$ cat config.mk
export PLATFORM = ihp-sg13g2
export DESIGN_NAME = rv32_mod_bus_arbiter_flat
export DESIGN_NICKNAME = d
export VERILOG_FILES = /design/src/rtl/rv32_mod_bus_arbiter_if.sv /design/src/rtl/rv32_mod_bus_arbiter.sv /design/src/flat_wrapper.sv
export SDC_FILE = /design/constraint.sdc
export NUM_CORES = 1
export LEC_CHECK = 0
export BUFFER_PORTS_ARGS = -buffer_cell sg13g2_buf_2
export CAP_MARGIN = 20
export CORE_AREA = 20 20 118 111
export CTS_CLUSTER_DIAMETER = 50
export DETAILED_ROUTE_END_ITERATION = 7
export DIE_AREA = 0 0 138 131
export HOLD_SLACK_MARGIN = 0.15
export PLACE_DENSITY = 0.87
export SETUP_SLACK_MARGIN = 0.1
export SLEW_MARGIN = 40
export SYNTH_ARGS = -nofsm -noshare
export SYNTH_HDL_FRONTEND = slang
export SYNTH_SLANG_ARGS = --single-unit
$ cat constraint.sdc
create_clock -name clk -period 2.7 [get_ports clk]
set_input_delay 0.81 -clock clk [delete_from_list [all_inputs] [get_ports clk]]
set_output_delay 0.81 -clock clk [all_outputs]
set_load 0.05 [all_outputs]
$ cat src/rtl/rv32_mod_bus_arbiter_if.sv
// Signal bundle between the hart's fetch/data ports, the arbiter and the external bus.
// master: the arbiter's view; slave: the view of whatever surrounds the arbiter.
interface rv32_mod_bus_arbiter_if;
    logic        i_req;
    logic [31:0] i_addr;
    logic        i_ack;
    logic        i_err;
    logic [31:0] i_rdata;

    logic        d_req;
    logic        d_we;
    logic [3:0]  d_be;
    logic [31:0] d_addr;
    logic [31:0] d_wdata;
    logic        d_ack;
    logic        d_err;
    logic [31:0] d_rdata;

    logic        bus_req;
    logic        bus_we;
    logic [3:0]  bus_be;
    logic [31:0] bus_addr;
    logic [31:0] bus_wdata;
    logic        bus_ack;
    logic        bus_err;
    logic [31:0] bus_rdata;

    logic [1:0]  grant;

    modport master (
        input  i_req, i_addr, d_req, d_we, d_be, d_addr, d_wdata,
        input  bus_ack, bus_err, bus_rdata,
        output i_ack, i_err, i_rdata, d_ack, d_err, d_rdata,
        output bus_req, bus_we, bus_be, bus_addr, bus_wdata, grant
    );

    modport slave (
        output i_req, i_addr, d_req, d_we, d_be, d_addr, d_wdata,
        output bus_ack, bus_err, bus_rdata,
        input  i_ack, i_err, i_rdata, d_ack, d_err, d_rdata,
        input  bus_req, bus_we, bus_be, bus_addr, bus_wdata, grant
    );
endinterface

$ cat src/rtl/rv32_mod_bus_arbiter.sv
// Round-robin arbiter sharing one memory bus between instruction fetch and load/store,
// with a per-transaction timeout that forces an error so a hung slave cannot stall the hart.
module rv32_mod_bus_arbiter #(
    parameter int unsigned TIMEOUT_CYCLES = 16,
    parameter int unsigned CNT_W          = 8
) (
    input logic                    clk,
    input logic                    reset_n,
    rv32_mod_bus_arbiter_if.master bif
);

    typedef enum logic [1:0] {StIdle, StGntI, StGntD} state_e;

    localparam logic LastInstr = 1'b0;
    localparam logic LastData  = 1'b1;
    localparam logic [CNT_W-1:0] TimeoutLast =
        (TIMEOUT_CYCLES == 0) ? '0 : CNT_W'(TIMEOUT_CYCLES - 1);

    state_e           state_q, state_d;
    logic             last_q, last_d;
    logic [CNT_W-1:0] cnt_q, cnt_d;

    logic sel_d;
    logic gnt_req;
    logic timeout;
    logic resp_ack;
    logic resp_err;

    always_ff @(posedge clk or negedge reset_n) begin
        if (!reset_n) begin
            state_q <= StIdle;
            last_q  <= LastInstr;
            cnt_q   <= '0;
        end else begin
            state_q <= state_d;
            last_q  <= last_d;
            cnt_q   <= cnt_d;
        end
    end

    assign sel_d   = (state_q == StGntD);
    assign gnt_req = sel_d ? bif.d_req : bif.i_req;
    assign timeout = (TIMEOUT_CYCLES != 0) && (cnt_q == TimeoutLast);

    always_comb begin
        state_d       = state_q;
        last_d        = last_q;
        cnt_d         = cnt_q;
        resp_ack      = 1'b0;
        resp_err      = 1'b0;
        bif.bus_req   = 1'b0;
        bif.bus_we    = 1'b0;
        bif.bus_be    = 4'h0;
        bif.bus_addr  = 32'h0;
        bif.bus_wdata = 32'h0;
        bif.grant     = 2'b00;

        unique case (state_q)
            StIdle: begin
                // Both requesting: grant whichever port did not win last time.
                if (bif.d_req && (!bif.i_req || last_q == LastInstr)) begin
                    state_d = StGntD;
                    last_d  = LastData;
                    cnt_d   = '0;
                end else if (bif.i_req) begin
                    state_d = StGntI;
                    last_d  = LastInstr;
                    cnt_d   = '0;
                end
            end
            StGntI, StGntD: begin
                bif.bus_req   = 1'b1;
                bif.grant     = sel_d ? 2'b10 : 2'b01;
                bif.bus_we    = sel_d ? bif.d_we    : 1'b0;
                bif.bus_be    = sel_d ? bif.d_be    : 4'hF;
                bif.bus_addr  = sel_d ? bif.d_addr  : bif.i_addr;
                bif.bus_wdata = sel_d ? bif.d_wdata : 32'h0;
                // A dropped request is an abort: leave silently.
                if (!gnt_req) begin
                    state_d = StIdle;
                end else if (bif.bus_err || (!bif.bus_ack && timeout)) begin
                    resp_err = 1'b1;
                    state_d  = StIdle;
                end else if (bif.bus_ack) begin
                    resp_ack = 1'b1;
                    state_d  = StIdle;
                end else begin
                    cnt_d = cnt_q + 1'b1;
                end
            end
            default: state_d = StIdle;
        endcase
    end

    always_comb begin
        bif.i_ack   = resp_ack && !sel_d;
        bif.i_err   = resp_err && !sel_d;
        bif.i_rdata = (resp_ack && !sel_d) ? bif.bus_rdata : 32'h0;
        bif.d_ack   = resp_ack && sel_d;
        bif.d_err   = resp_err && sel_d;
        bif.d_rdata = (resp_ack && sel_d) ? bif.bus_rdata : 32'h0;
    end

endmodule

$ cat src/flat_wrapper.sv
// flat-port wrapper written by rule: the top's interface ports become plain ports
module rv32_mod_bus_arbiter_flat 
#(
    parameter int unsigned TIMEOUT_CYCLES = 16,
    parameter int unsigned CNT_W          = 8
)
  (clk, reset_n, bif_i_req, bif_i_addr, bif_d_req, bif_d_we, bif_d_be, bif_d_addr, bif_d_wdata, bif_bus_ack, bif_bus_err, bif_bus_rdata, bif_i_ack, bif_i_err, bif_i_rdata, bif_d_ack, bif_d_err, bif_d_rdata, bif_bus_req, bif_bus_we, bif_bus_be, bif_bus_addr, bif_bus_wdata, bif_grant);
  rv32_mod_bus_arbiter_if bif_i ();
  input logic clk;
  input logic reset_n;
  input wire logic [$bits(bif_i.i_req)-1:0] bif_i_req;
  input wire logic [$bits(bif_i.i_addr)-1:0] bif_i_addr;
  input wire logic [$bits(bif_i.d_req)-1:0] bif_d_req;
  input wire logic [$bits(bif_i.d_we)-1:0] bif_d_we;
  input wire logic [$bits(bif_i.d_be)-1:0] bif_d_be;
  input wire logic [$bits(bif_i.d_addr)-1:0] bif_d_addr;
  input wire logic [$bits(bif_i.d_wdata)-1:0] bif_d_wdata;
  input wire logic [$bits(bif_i.bus_ack)-1:0] bif_bus_ack;
  input wire logic [$bits(bif_i.bus_err)-1:0] bif_bus_err;
  input wire logic [$bits(bif_i.bus_rdata)-1:0] bif_bus_rdata;
  output wire logic [$bits(bif_i.i_ack)-1:0] bif_i_ack;
  output wire logic [$bits(bif_i.i_err)-1:0] bif_i_err;
  output wire logic [$bits(bif_i.i_rdata)-1:0] bif_i_rdata;
  output wire logic [$bits(bif_i.d_ack)-1:0] bif_d_ack;
  output wire logic [$bits(bif_i.d_err)-1:0] bif_d_err;
  output wire logic [$bits(bif_i.d_rdata)-1:0] bif_d_rdata;
  output wire logic [$bits(bif_i.bus_req)-1:0] bif_bus_req;
  output wire logic [$bits(bif_i.bus_we)-1:0] bif_bus_we;
  output wire logic [$bits(bif_i.bus_be)-1:0] bif_bus_be;
  output wire logic [$bits(bif_i.bus_addr)-1:0] bif_bus_addr;
  output wire logic [$bits(bif_i.bus_wdata)-1:0] bif_bus_wdata;
  output wire logic [$bits(bif_i.grant)-1:0] bif_grant;
  assign bif_i.i_req = bif_i_req;
  assign bif_i.i_addr = bif_i_addr;
  assign bif_i.d_req = bif_d_req;
  assign bif_i.d_we = bif_d_we;
  assign bif_i.d_be = bif_d_be;
  assign bif_i.d_addr = bif_d_addr;
  assign bif_i.d_wdata = bif_d_wdata;
  assign bif_i.bus_ack = bif_bus_ack;
  assign bif_i.bus_err = bif_bus_err;
  assign bif_i.bus_rdata = bif_bus_rdata;
  assign bif_i_ack = bif_i.i_ack;
  assign bif_i_err = bif_i.i_err;
  assign bif_i_rdata = bif_i.i_rdata;
  assign bif_d_ack = bif_i.d_ack;
  assign bif_d_err = bif_i.d_err;
  assign bif_d_rdata = bif_i.d_rdata;
  assign bif_bus_req = bif_i.bus_req;
  assign bif_bus_we = bif_i.bus_we;
  assign bif_bus_be = bif_i.bus_be;
  assign bif_bus_addr = bif_i.bus_addr;
  assign bif_bus_wdata = bif_i.bus_wdata;
  assign bif_grant = bif_i.grant;
  rv32_mod_bus_arbiter #(.TIMEOUT_CYCLES(TIMEOUT_CYCLES), .CNT_W(CNT_W)) u_core (.clk(clk), .reset_n(reset_n), .bif(bif_i));
endmodule
==> flow_summary.html, run 1 <==
<table>
<tr><th>Metric</th><th>Value</th></tr>
<tr><th colspan="2">Placed design</th></tr>
<tr><td>Estimated wirelength of the detail-placed design</td><td>between 15 and 20 mm</td></tr>
<tr><td>Weighted congestion at the end of routability-driven global placement</td><td>0.694</td></tr>
<tr><td>Number of input and output port buffers inserted</td><td>278</td></tr>
<tr><td>Cell area reported after detailed placement</td><td>5490 sq um</td></tr>
<tr><th colspan="2">Global route</th></tr>
<tr><td>Initial antenna violation count</td><td>0</td></tr>
<tr><td>Overflow left after global routing</td><td>0</td></tr>
<tr><td>Global-route wire length before repair</td><td>approximately 23 mm</td></tr>
<tr><td>Aggregate global-route resource usage</td><td>11.9%</td></tr>
<tr><td>Number of global-route vias before repair</td><td>~2,800</td></tr>
<tr><td>Maximum number of pins on one net before global-route repair</td><td>9</td></tr>
<tr><th colspan="2">Pwr</th></tr>
<tr><td>Net Sw Frac</td><td>57.9%</td></tr>
<tr><td>Power Total</td><td>about 0.0015 W</td></tr>
<tr><td>Static power due to leakage</td><td>219 nW</td></tr>
<tr><td>Clock power share</td><td>5.2%</td></tr>
<tr><td>NetSw</td><td>0.000878 W</td></tr>
<tr><td>Cell internal pwr</td><td>0.000637 W</td></tr>
<tr><td>Gate power share</td><td>77.2%</td></tr>
<tr><td>Max rail drop VDD</td><td>3740 uV</td></tr>
<tr><td>Power per Cell Area</td><td>272 nW/um^2</td></tr>
<tr><td>Flop pwr share</td><td>17.6%</td></tr>
<tr><th colspan="2">Timing</th></tr>
<tr><td>Count of endpoints failing setup in the final report</td><td>0</td></tr>
<tr><td>Pins over their fanout limit</td><td>0</td></tr>
<tr><td>Measured slew at the worst slew-check pin</td><td>0.343 ns</td></tr>
<tr><td>Worst hold margin</td><td>0.322 ns</td></tr>
<tr><td>Shortest clock period the worst path allows after layout</td><td>2.58 ns</td></tr>
<tr><td>Setup_tns</td><td>0 ns</td></tr>
<tr><td>Relative slew margins</td><td>86.3%</td></tr>
<tr><td>Achievable clock frequency</td><td>about 390 MHz</td></tr>
<tr><td>Hold violation count in the final report</td><td>0</td></tr>
<tr><td>RSZ-0062 raised after global routing</td><td>yes</td></tr>
<tr><td>Post-Route Skew</td><td>0.000939 ns</td></tr>
<tr><td>Max-slew violation count</td><td>0</td></tr>
<tr><td>Post-route fraction of the period consumed by the critical path</td><td>95.4%</td></tr>
<tr><th colspan="2">Detailed routing</th></tr>
<tr><td>Starting DRC count in detailed routing</td><td>162</td></tr>
<tr><td>Avg Vias per Cell</td><td>5.25</td></tr>
<tr><td>Routed via count</td><td>~3,000</td></tr>
<tr><td>Antenna Nets Post-Route</td><td>0</td></tr>
<tr><td>Total length of routed wires</td><td>16.6 mm</td></tr>
<tr><td>Post-route DRC violation count</td><td>0</td></tr>
<tr><td>Number of iterations in the first detailed-routing pass</td><td>4</td></tr>
<tr><td>Routed wire length per instance</td><td>29.2 microns</td></tr>
<tr><th colspan="2">CTS</th></tr>
<tr><td>CTS Buf Count</td><td>3</td></tr>
<tr><td>Number of buffers inserted by post-CTS setup repair</td><td>0</td></tr>
<tr><td>Clock Path Buffers</td><td>2</td></tr>
<tr><td>Clock tree root buffer cell</td><td>buf_4</td></tr>
<tr><td>Maximum level of the CTS H-tree</td><td>1</td></tr>
<tr><td>Clock transition time at the flip-flop clock pins of the worst setup and hold paths</td><td>0.04 ns</td></tr>
<tr><td>Number of clock sinks</td><td>11</td></tr>
<tr><td>Clock tree from TritonCTS</td><td>built</td></tr>
<tr><td>Later-pin clock latency in the skew report</td><td>0.17 ns</td></tr>
<tr><th colspan="2">Worst setup path</th></tr>
<tr><td>Required time of the critical path</td><td>1.89 ns</td></tr>
<tr><td>Worst setup path class</td><td>in2out</td></tr>
<tr><td>Arrival time at the worst endpoint</td><td>between 1.5 and 2 ns</td></tr>
<tr><td>Critical path peak fanout</td><td>8</td></tr>
<tr><td>Crit path capture type</td><td>primary output</td></tr>
<tr><td>Crit path launch</td><td>bif_i_req</td></tr>
<tr><td>Worst Setup Start Kind</td><td>input port</td></tr>
<tr><td>Launching point of the worst reg2reg path</td><td>u_core.state_q[0]$_DFFE_PN0P_</td></tr>
<tr><th colspan="2">Finish</th></tr>
<tr><td>Number of antenna cells inserted</td><td>0</td></tr>
<tr><td>Count of filler cells inserted in the layout</td><td>497</td></tr>
<tr><td>Non-Filler Cell Area, Final</td><td>5560 sq um</td></tr>
<tr><td>Post-layout utilization of the core</td><td>65.7%</td></tr>
<tr><td>Ratio of cells with drive above 1 in the final layout</td><td>51.1%</td></tr>
<tr><td>Area added between synthesis and finish</td><td>86.2%</td></tr>
<tr><td>Total Nets Final</td><td>708</td></tr>
<tr><th colspan="2">Synth</th></tr>
<tr><td>Seq/Total Area, Yosys</td><td>18.0%</td></tr>
<tr><td>Largest area contributor in the netlist</td><td>and2_1</td></tr>
<tr><td>Total of warnings raised by yosys</td><td>1</td></tr>
<tr><td>Area share of the largest cell type after synthesis</td><td>30.1%</td></tr>
<tr><td>Most frequent cell after synthesis</td><td>and2_1</td></tr>
<tr><td>Flops &amp; latches, synth</td><td>11</td></tr>
<tr><td>Post-synth top cells</td><td>and2_1, inv_1, a22oi_1, buf_1, o21ai_1</td></tr>
<tr><td>Distinct cell type count of the synthesized netlist</td><td>29</td></tr>
<tr><td>Cell count after synthesis</td><td>278</td></tr>
<tr><td>Per-instance average area after synthesis</td><td>10.7 sq um</td></tr>
<tr><td>Dominant register cell in the synthesized netlist</td><td>dfrbpq_1</td></tr>
<tr><td>Mapped Nets</td><td>417</td></tr>
<tr><td>Netlist area before placement</td><td>2990 sq um</td></tr>
<tr><td>Synth area leaders</td><td>and2_1, dfrbpq_1, a22oi_1</td></tr>
<tr><th colspan="2">Worst hold path</th></tr>
<tr><td>Type of the worst min-delay path</td><td>reg2reg</td></tr>
<tr><td>Worst min-delay path startpoint</td><td>u_core.last_q$_DFFE_PN0P_</td></tr>
<tr><th colspan="2">Floorplan</th></tr>
<tr><td>Floorplan die height</td><td>131 microns</td></tr>
<tr><td>Die width</td><td>138 microns</td></tr>
<tr><td>Starting density of the core</td><td>35.3%</td></tr>
<tr><td>Top Ports</td><td>roughly 280</td></tr>
<tr><td>Area enclosed by the die boundary</td><td>roughly 18,000 sq um</td></tr>
<tr><td>Inserted tap cell count</td><td>0</td></tr>
<tr><td>Core area</td><td>8470 sq um</td></tr>
<tr><td>FP Rows</td><td>23</td></tr>
<tr><th colspan="2">Run status</th></tr>
<tr><td>Run status</td><td>completed</td></tr>
<tr><th colspan="2">Run</th></tr>
<tr><td>Number of maximum-capacitance violations</td><td>0</td></tr>
</table>
-- sequential cells by signal, summed over array words and instances (netlist names) --
register	count
u_core.last_q	1
u_core.state_q	2
u_core.cnt_q	8
-- cell families after synthesis --
logic type	after synthesis	synth area share (%)
flip-flops	11	18.0
multiplexers	1	0.607
buffers and inverters	63	15.7
AND/OR/NAND/NOR	142	44.5
AO/OA/AOI/OAI	61	21.2
-- layer usage --
metal   share of wire [%]  GRT usage, %  wire length, microns
Metal2                 57          32.5                  9430
Metal3                 39          16.9                  6530
Metal4                3.8             0                   624
Metal5                  0             0                     0
-- final cells by class --
type                            instances  area [sq um]  share of cell area, %
Multi-Input combinational cell        204          1980                   35.6
Sequential cell                        11           539                   9.68
Clock buffer                            3          43.5                  0.783
Timing Repair Buffer                  307          2760                   49.6
Clock inverter                          1          5.44                 0.0978
Inverter                               42           236                   4.24
-- power by group through the flow --
stage / registers [W] / clock network (W) / logic (W)
final: 0.000266 / 0.0000790 / 0.00117
after CTS: 0.000266 / 0.0000803 / 0.00117
after detailed placement: 0.000269 / 0 / 0.00117
after global routing: 0.000268 / 0.0000870 / 0.00124
after global placement: 0.000269 / 0 / 0.00115
after floorplan: 0.000266 / 0 / 0.000796
-- worst paths after layout --
path | slack [ns] | end | cells past startpoint
worst min register to register | 0.32 | u_core.last_q$_DFFE_PN0P_ | 2
worst min-delay path | 0.32 | u_core.last_q$_DFFE_PN0P_ | 2
worst max-delay path | 0.12 | bif_i_rdata[21] | 8
worst max register to register | 1.35 | u_core.cnt_q[4]$_DFFE_PN0P_ | 9
min in group asynchronous | 0.84 | u_core.cnt_q[5]$_DFFE_PN0P_ | 1
max in group asynchronous | 1.60 | u_core.cnt_q[1]$_DFFE_PN0P_ | 2
-- what timing repair did --
item / CTS / global route
gates resized for setup: 0 / 4
setup endpoints to repair: 0 / 22
hold buffers: 0 / 0
-- layout by cell type, fill, tap and decap left out, drive strengths merged --
cell type	synthesis	layout
dfrbpq	11	11
nor4	3	3
nand3	5	5
or2	1	1
nand2	7	7
nor2	5	5
buf	21	310
and2	99	99
mux2	1	1
nand4	2	2
and3	3	3
nand3b	1	1
nor3	4	4
or3	1	1
nor2b	4	4
o21ai	12	12
a22oi	35	35
a21o	5	5
a21oi	9	9
inv	42	43
and4	3	3
nand2b	4	4
-- worst max-delay path, cell delays in order --
cell and delay [ns]:
buf_2 0.07, nor2b_1 0.10, mux2_1 0.12, and3_1 0.20, buf_8 0.11, buf_2 0.11
and2_1 0.10, buf_2 0.14
-- through the flow --
step           std cells  worst slack (ns)
2_1_floorplan        278             0.228
3_3_place_gp         564             0.170
3_5_place_dp         564             0.119
4_1_cts              568             0.114
5_1_grt              568            0.0707
6_report             568             0.125
(Power assumes the default switching activity.)
==> inputs of run 2 (changes only) <==
- CTS_BUF_LIST: not set -> sg13g2_buf_8
==> flow_summary.html, run 2 (synthesis results as in run 1) <==
<table>
<tr><th>Metric</th><th>Value</th></tr>
<tr><th colspan="2">Finish</th></tr>
<tr><td>Post-layout utilization of the core</td><td>between 60% and 70%</td></tr>
<tr><td>Leading registers by flop count</td><td>u_core.cnt_q x8, u_core.state_q x2, u_core.last_q x1</td></tr>
<tr><td>Flip-flop count of the largest register, all copies and words added</td><td>8</td></tr>
<tr><td>Largest register by flop count</td><td>u_core.cnt_q</td></tr>
<tr><td>Total Nets Final</td><td>708</td></tr>
<tr><td>Most frequent cells in the layout</td><td>buf_2, and2_1, inv_1, a22oi_1, buf_1</td></tr>
<tr><td>Ratio of cells with drive above 1 in the final layout</td><td>51.1%</td></tr>
<tr><td>Number of antenna cells inserted</td><td>0</td></tr>
<tr><td>Non-Filler Cell Area, Final</td><td>about 5600 sq um</td></tr>
<tr><td>Area added between synthesis and finish</td><td>87.1%</td></tr>
<tr><td>Most common cell after layout, fill and taps aside</td><td>buf_2</td></tr>
<tr><td>Non-Filler Instances</td><td>~570</td></tr>
<tr><th colspan="2">Timing</th></tr>
<tr><td>Hold violation count in the final report</td><td>0</td></tr>
<tr><td>Pins over their fanout limit</td><td>0</td></tr>
<tr><td>Achievable clock frequency</td><td>388 MHz</td></tr>
<tr><td>RSZ-0062 raised after global routing</td><td>yes</td></tr>
<tr><td>Post-route fraction of the period consumed by the critical path</td><td>95.4%</td></tr>
<tr><td>Relative slew margins</td><td>between 80% and 90%</td></tr>
<tr><td>Measured slew at the worst slew-check pin</td><td>0.342 ns</td></tr>
<tr><td>Post-Route Skew</td><td>0.000357 ns</td></tr>
<tr><td>Setup_tns</td><td>0 ns</td></tr>
<tr><td>Least setup slack across all paths after layout</td><td>0.124 ns</td></tr>
<tr><td>Shortest clock period the worst path allows after layout</td><td>2.58 ns</td></tr>
<tr><td>Count of endpoints failing setup in the final report</td><td>0</td></tr>
<tr><td>Max-slew violation count</td><td>0</td></tr>
<tr><th colspan="2">Worst setup path</th></tr>
<tr><td>Critical R2R Capture</td><td>u_core.cnt_q[4]$_DFFE_PN0P_</td></tr>
<tr><td>Worst reg2reg path depth</td><td>9</td></tr>
<tr><td>Worst Setup Start Kind</td><td>input port</td></tr>
<tr><td>Reg2Reg Setup Slack</td><td>between 1 and 1.5 ns</td></tr>
<tr><td>Critical path peak fanout</td><td>8</td></tr>
<tr><td>Arrival time at the worst endpoint</td><td>1.77 ns</td></tr>
<tr><td>Crit path capture type</td><td>primary output</td></tr>
<tr><td>Worst setup path class</td><td>in2out</td></tr>
<tr><td>Launching point of the worst reg2reg path</td><td>u_core.state_q[0]$_DFFE_PN0P_</td></tr>
<tr><td>Required time of the critical path</td><td>~1.9 ns</td></tr>
<tr><td>Crit path launch</td><td>bif_i_req</td></tr>
<tr><th colspan="2">Global route</th></tr>
<tr><td>Global-route wire length before repair</td><td>~23 mm</td></tr>
<tr><td>Initial antenna violation count</td><td>0</td></tr>
<tr><td>Aggregate global-route resource usage</td><td>about an eighth</td></tr>
<tr><td>Number of global-route vias before repair</td><td>about 2,800</td></tr>
<tr><td>Maximum number of pins on one net before global-route repair</td><td>9</td></tr>
<tr><td>Overflow left after global routing</td><td>0</td></tr>
<tr><th colspan="2">Floorplan</th></tr>
<tr><td>Die width</td><td>138 microns</td></tr>
<tr><td>Inserted tap cell count</td><td>0</td></tr>
<tr><td>Floorplan die height</td><td>~130 microns</td></tr>
<tr><td>Core area</td><td>8470 sq um</td></tr>
<tr><td>Area enclosed by the die boundary</td><td>about 18,000 sq um</td></tr>
<tr><td>Starting density of the core</td><td>35.3%</td></tr>
<tr><td>FP Rows</td><td>23</td></tr>
<tr><td>Top Ports</td><td>~280</td></tr>
<tr><th colspan="2">CTS</th></tr>
<tr><td>Clock tree from TritonCTS</td><td>built</td></tr>
<tr><td>Number of buffers inserted by post-CTS setup repair</td><td>0</td></tr>
<tr><td>Clock Path Buffers</td><td>2</td></tr>
<tr><td>CTS Buf Count</td><td>3</td></tr>
<tr><td>Later-pin clock latency in the skew report</td><td>0.13 ns</td></tr>
<tr><td>Number of buffers added to fix hold violations after cts</td><td>0</td></tr>
<tr><td>Clock tree root buffer cell</td><td>buf_8</td></tr>
<tr><td>Clock transition time at the flip-flop clock pins of the worst setup and hold paths</td><td>roughly 0.03 ns</td></tr>
<tr><td>Number of clock sinks</td><td>11</td></tr>
<tr><td>PostCTS Resize Cnt</td><td>0</td></tr>
<tr><td>Maximum level of the CTS H-tree</td><td>1</td></tr>
<tr><th colspan="2">Worst hold path</th></tr>
<tr><td>Depth of the worst hold-timing path</td><td>2</td></tr>
<tr><td>Worst min-delay path startpoint</td><td>u_core.last_q$_DFFE_PN0P_</td></tr>
<tr><td>Hold endpoint</td><td>u_core.last_q$_DFFE_PN0P_</td></tr>
<tr><td>Type of the worst min-delay path</td><td>reg2reg</td></tr>
<tr><th colspan="2">Placed design</th></tr>
<tr><td>DP Worst Slack</td><td>0.119 ns</td></tr>
<tr><td>Estimated wirelength of the detail-placed design</td><td>15.2 mm</td></tr>
<tr><td>Cell area reported after detailed placement</td><td>5490 sq um</td></tr>
<tr><td>Number of input and output port buffers inserted</td><td>278</td></tr>
<tr><td>Placed instance count</td><td>roughly 560</td></tr>
<tr><td>Weighted congestion at the end of routability-driven global placement</td><td>0.694</td></tr>
<tr><th colspan="2">Detailed routing</th></tr>
<tr><td>Avg Vias per Cell</td><td>roughly 5.3</td></tr>
<tr><td>Total length of routed wires</td><td>16.6 mm</td></tr>
<tr><td>Post-route DRC violation count</td><td>0</td></tr>
<tr><td>Metal4 wire len</td><td>around 700 microns</td></tr>
<tr><td>Number of iterations in the first detailed-routing pass</td><td>4</td></tr>
<tr><td>Routed wire length per instance</td><td>29.2 microns</td></tr>
<tr><td>Total routed wire length on the Metal2 layer</td><td>9.34 mm</td></tr>
<tr><td>Routed via count</td><td>approximately 3,000</td></tr>
<tr><td>Antenna Nets Post-Route</td><td>0</td></tr>
<tr><td>Starting DRC count in detailed routing</td><td>between 150 and 200</td></tr>
<tr><td>Routed wl Metal3</td><td>6.54 mm</td></tr>
<tr><th colspan="2">Pwr</th></tr>
<tr><td>Power per Cell Area</td><td>279 nW/um^2</td></tr>
<tr><td>Max rail drop VDD</td><td>3750 uV</td></tr>
<tr><td>Static power due to leakage</td><td>218 nW</td></tr>
<tr><th colspan="2">Run</th></tr>
<tr><td>Number of maximum-capacitance violations</td><td>0</td></tr>
<tr><th colspan="2">Run status</th></tr>
<tr><td>Run status</td><td>completed</td></tr>
</table>
[run 2: cell count changes in the layout (fill, tap and decap cells not counted)]
cell,delta
buf_8,+3
buf_4,-3
[run 2: layout make-up]
type / count / area (sq um)
Clock buffer: 3 / 70.8
Inverter: 42 / 236
Sequential cell: 11 / 539
Timing Repair Buffer: 307 / 2760
Fill cell: 495 / 2880
Clock inverter: 1 / 5.44
Multi-Input combinational cell: 204 / 1980
[run 2: report_power, final]
part	total, W	switching, W	internal (W)
Sequential	0.000267	0.0000165	0.000251
Clock	0.000124	0.0000413	0.0000829
Combinational	0.00117	0.000824	0.000345
[run 2: metrics by stage]
step,hold WS [ns],total power (W)
after floorplan,0.278,0.00106
after global placement,0.299,0.00142
after detailed placement,0.309,0.00144
after CTS,0.318,0.00156
after global routing,0.334,0.00164
final,0.320,0.00156
[run 2: worst max path at each step]
stage / end / cells past startpoint
global placement: bif_i_rdata[13] / 8
global route: bif_i_rdata[18] / 8
detailed placement: bif_i_rdata[13] / 8
CTS: bif_i_rdata[13] / 8
finish: bif_i_rdata[21] / 8
floorplan: bif_i_err / 4
[run 2: layer usage]
layer   vias up  share of wire [%]  track usage (%)
Metal1     1495                  -                -
Metal2     1376                 56             32.5
Metal3      114                 39             16.9
Metal4        2                4.2                0
Metal5        -              0.042                0
[run 2: worst max-delay path, cell delays in order]
cell and delay, ns:
buf_2 0.07, nor2b_1 0.10, mux2_1 0.12, and3_1 0.20, buf_8 0.11, buf_2 0.11
and2_1 0.10, buf_2 0.14
==> inputs of run 3 (changes only) <==
- clock period: 2.7 -> 3.2 ns (I/O delays scaled with it)
==> flow_summary.html, run 3 (synthesis results as in run 1) <==
<table>
<tr><th>Metric</th><th>Value</th></tr>
<tr><th colspan="2">Run status</th></tr>
<tr><td>Run status</td><td>completed</td></tr>
<tr><th colspan="2">Worst setup path</th></tr>
<tr><td>Worst setup path class</td><td>in2out</td></tr>
<tr><td>Delay-heaviest family, CP</td><td>buffers and inverters</td></tr>
<tr><td>Crit path capture type</td><td>primary output</td></tr>
<tr><td>Number of buffer and inverter instances along the worst setup path</td><td>4</td></tr>
<tr><td>Cells along the critical path</td><td>buf_2 &gt; inv_1 &gt; nor4_2 &gt; buf_1 &gt; and2_1 &gt; buf_2</td></tr>
<tr><td>Most frequent cell on the critical path</td><td>buf_2</td></tr>
<tr><td>Worst Setup Start Kind</td><td>input port</td></tr>
<tr><td>Arrival time at the worst endpoint</td><td>2.00 ns</td></tr>
<tr><td>Launching point of the worst reg2reg path</td><td>u_core.state_q[0]$_DFFE_PN0P_</td></tr>
<tr><td>Crit path launch</td><td>bif_bus_ack</td></tr>
<tr><td>Largest stage delay, worst path</td><td>about 0.37 ns</td></tr>
<tr><td>Required time of the critical path</td><td>2.24 ns</td></tr>
<tr><td>Critical path peak fanout</td><td>8</td></tr>
<tr><td>Cell type of the slowest stage on the worst timing path</td><td>nor4_2</td></tr>
<tr><th colspan="2">Floorplan</th></tr>
<tr><td>FP Rows</td><td>23</td></tr>
<tr><td>Inserted tap cell count</td><td>0</td></tr>
<tr><td>Core area</td><td>~8500 sq um</td></tr>
<tr><td>Floorplan die height</td><td>131 microns</td></tr>
<tr><td>Die width</td><td>~140 microns</td></tr>
<tr><td>Area enclosed by the die boundary</td><td>roughly 18,000 sq um</td></tr>
<tr><td>Starting density of the core</td><td>35.3%</td></tr>
<tr><td>Top Ports</td><td>279</td></tr>
<tr><th colspan="2">Detailed routing</th></tr>
<tr><td>Antenna Nets Post-Route</td><td>0</td></tr>
<tr><td>Total length of routed wires</td><td>16.3 mm</td></tr>
<tr><td>Routed wire length per instance</td><td>28.7 microns</td></tr>
<tr><td>Number of iterations in the first detailed-routing pass</td><td>4</td></tr>
<tr><td>Avg Vias per Cell</td><td>5.26</td></tr>
<tr><td>Routed via count</td><td>approximately 3,000</td></tr>
<tr><td>Starting DRC count in detailed routing</td><td>164</td></tr>
<tr><td>Post-route DRC violation count</td><td>0</td></tr>
<tr><th colspan="2">Placed design</th></tr>
<tr><td>Number of input and output port buffers inserted</td><td>278</td></tr>
<tr><td>Placed instance count</td><td>564</td></tr>
<tr><td>Cell area reported after detailed placement</td><td>5520 sq um</td></tr>
<tr><td>Estimated wirelength of the detail-placed design</td><td>14.8 mm</td></tr>
<tr><td>Weighted congestion at the end of routability-driven global placement</td><td>0.693</td></tr>
<tr><th colspan="2">Timing</th></tr>
<tr><td>Hold violation count in the final report</td><td>0</td></tr>
<tr><td>Pins over their fanout limit</td><td>0</td></tr>
<tr><td>Relative slew margins</td><td>about 84%</td></tr>
<tr><td>Post-route fraction of the period consumed by the critical path</td><td>92.4%</td></tr>
<tr><td>Achievable clock frequency</td><td>338 MHz</td></tr>
<tr><td>Worst hold margin</td><td>0.306 ns</td></tr>
<tr><td>Post-Route Skew</td><td>0.000891 ns</td></tr>
<tr><td>Max-slew violation count</td><td>0</td></tr>
<tr><td>Shortest clock period the worst path allows after layout</td><td>2.96 ns</td></tr>
<tr><td>Measured slew at the worst slew-check pin</td><td>0.397 ns</td></tr>
<tr><td>RSZ-0062 raised after global routing</td><td>no</td></tr>
<tr><td>Count of endpoints failing setup in the final report</td><td>0</td></tr>
<tr><td>Setup_tns</td><td>0 ns</td></tr>
<tr><th colspan="2">Global route</th></tr>
<tr><td>Global-route wire length before repair</td><td>22.4 mm</td></tr>
<tr><td>Initial antenna violation count</td><td>0</td></tr>
<tr><td>Metal2 Use GR</td><td>between 30% and 40%</td></tr>
<tr><td>Maximum number of pins on one net before global-route repair</td><td>9</td></tr>
<tr><td>Overflow left after global routing</td><td>0</td></tr>
<tr><td>Aggregate global-route resource usage</td><td>11.6%</td></tr>
<tr><td>Number of global-route vias before repair</td><td>2,754</td></tr>
<tr><td>GRT Metal4 Usage</td><td>0%</td></tr>
<tr><td>Grt Metal3 use</td><td>16.6%</td></tr>
<tr><td>Most used routing layer</td><td>Metal2</td></tr>
<tr><th colspan="2">Finish</th></tr>
<tr><td>Non-Filler Instances</td><td>between 500 and 600</td></tr>
<tr><td>Number of antenna cells inserted</td><td>0</td></tr>
<tr><td>Most common cell after layout, fill and taps aside</td><td>buf_2</td></tr>
<tr><td>Post-layout utilization of the core</td><td>66.1%</td></tr>
<tr><td>Ratio of cells with drive above 1 in the final layout</td><td>50.7%</td></tr>
<tr><td>Count of filler cells inserted in the layout</td><td>482</td></tr>
<tr><td>Register cell area after layout</td><td>539 sq um</td></tr>
<tr><td>Leading registers by flop count</td><td>u_core.cnt_q x8, u_core.state_q x2, u_core.last_q x1</td></tr>
<tr><td>Non-Filler Cell Area, Final</td><td>about 5600 sq um</td></tr>
<tr><td>Area added between synthesis and finish</td><td>87.3%</td></tr>
<tr><td>Largest register by flop count</td><td>u_core.cnt_q</td></tr>
<tr><td>Most frequent cells in the layout</td><td>buf_2, and2_1, inv_1, a22oi_1, buf_1</td></tr>
<tr><td>Total Nets Final</td><td>708</td></tr>
<tr><td>Area of the multi-input gates</td><td>1980 sq um</td></tr>
<tr><td>Flip-flop count of the largest register, all copies and words added</td><td>8</td></tr>
<tr><th colspan="2">Pwr</th></tr>
<tr><td>Power per Cell Area</td><td>235 nW/um^2</td></tr>
<tr><td>Max rail drop VDD</td><td>4740 uV</td></tr>
<tr><td>Gate power share</td><td>approximately three quarters</td></tr>
<tr><td>Net Sw Frac</td><td>56.4%</td></tr>
<tr><td>Static power due to leakage</td><td>between 200 and 250 nW</td></tr>
<tr><td>Clock power share</td><td>7.9%</td></tr>
<tr><td>Flop pwr share</td><td>between 10% and 20%</td></tr>
<tr><td>NetSw</td><td>between 0.0007 and 0.0008 W</td></tr>
<tr><td>Cell internal pwr</td><td>0.000574 W</td></tr>
<tr><th colspan="2">CTS</th></tr>
<tr><td>Number of clock sinks</td><td>11</td></tr>
<tr><td>Number of buffers added to fix hold violations after cts</td><td>0</td></tr>
<tr><td>Clock Path Buffers</td><td>2</td></tr>
<tr><td>Later-pin clock latency in the skew report</td><td>0.13 ns</td></tr>
<tr><td>Clock tree from TritonCTS</td><td>built</td></tr>
<tr><td>Maximum level of the CTS H-tree</td><td>1</td></tr>
<tr><td>Number of buffers inserted by post-CTS setup repair</td><td>0</td></tr>
<tr><td>Clock transition time at the flip-flop clock pins of the worst setup and hold paths</td><td>0.03 ns</td></tr>
<tr><td>PostCTS Resize Cnt</td><td>0</td></tr>
<tr><td>CTS Buf Count</td><td>3</td></tr>
<tr><td>Clock tree root buffer cell</td><td>buf_8</td></tr>
<tr><th colspan="2">Worst hold path</th></tr>
<tr><td>Worst min-delay path startpoint</td><td>u_core.last_q$_DFFE_PN0P_</td></tr>
<tr><td>Type of the worst min-delay path</td><td>reg2reg</td></tr>
<tr><th colspan="2">Run</th></tr>
<tr><td>Number of maximum-capacitance violations</td><td>0</td></tr>
</table>
-- run 3: path summary, 6_finish.rpt --
| kind | slack, ns | endpoint | cells past startpoint |
|---|---|---|---|
| worst max-delay path | 0.24 | bif_d_rdata[29] | 6 |
| worst min register to register | 0.31 | u_core.last_q$_DFFE_PN0P_ | 2 |
| min in group asynchronous | 1.03 | u_core.cnt_q[5]$_DFFE_PN0P_ | 1 |
| worst max register to register | 1.93 | u_core.cnt_q[6]$_DFFE_PN0P_ | 5 |
| max in group asynchronous | 1.89 | u_core.state_q[1]$_DFFE_PN0P_ | 2 |
| worst min-delay path | 0.31 | u_core.last_q$_DFFE_PN0P_ | 2 |
-- run 3: through the flow --
stage	power [W]	setup WS, ns
after floorplan	0.000896	0.428
after global placement	0.00120	0.308
after detailed placement	0.00121	0.259
after CTS	0.00132	0.247
after global routing	0.00138	0.166
final	0.00132	0.244
-- run 3: worst min-delay path, stage by stage (launching register included) --
cell	delay, ns
dfrbpq_1	0.18
o21ai_1	0.04
o21ai_1	0.04
-- run 3: power groups by stage --
stage / logic (W) / registers, W / clock network (W)
2_1_floorplan: 0.000672 / 0.000224 / 0
3_3_place_gp: 0.000968 / 0.000227 / 0
3_5_place_dp: 0.000983 / 0.000227 / 0
4_1_cts: 0.000986 / 0.000226 / 0.000105
5_1_grt: 0.00104 / 0.000228 / 0.000110
6_report: 0.000988 / 0.000226 / 0.000104
-- run 3: routing by layer --
| layer | vias up | routed length (microns) |
|---|---|---|
| Metal1 | 1502 | - |
| Metal2 | 1405 | 9270 |
| Metal3 | 83 | 6390 |
| Metal4 | 0 | 626 |
| Metal5 | - | 0 |
-- run 3: cell type report --
| class | count | share of cell area, % |
|---|---|---|
| repair buffers | 307 | 49.4 |
| inverters | 42 | 4.21 |
| clock buffers | 3 | 1.26 |
| flip-flops and latches | 11 | 9.63 |
| clock inverters | 1 | 0.0972 |
| multi-input cells | 204 | 35.4 |
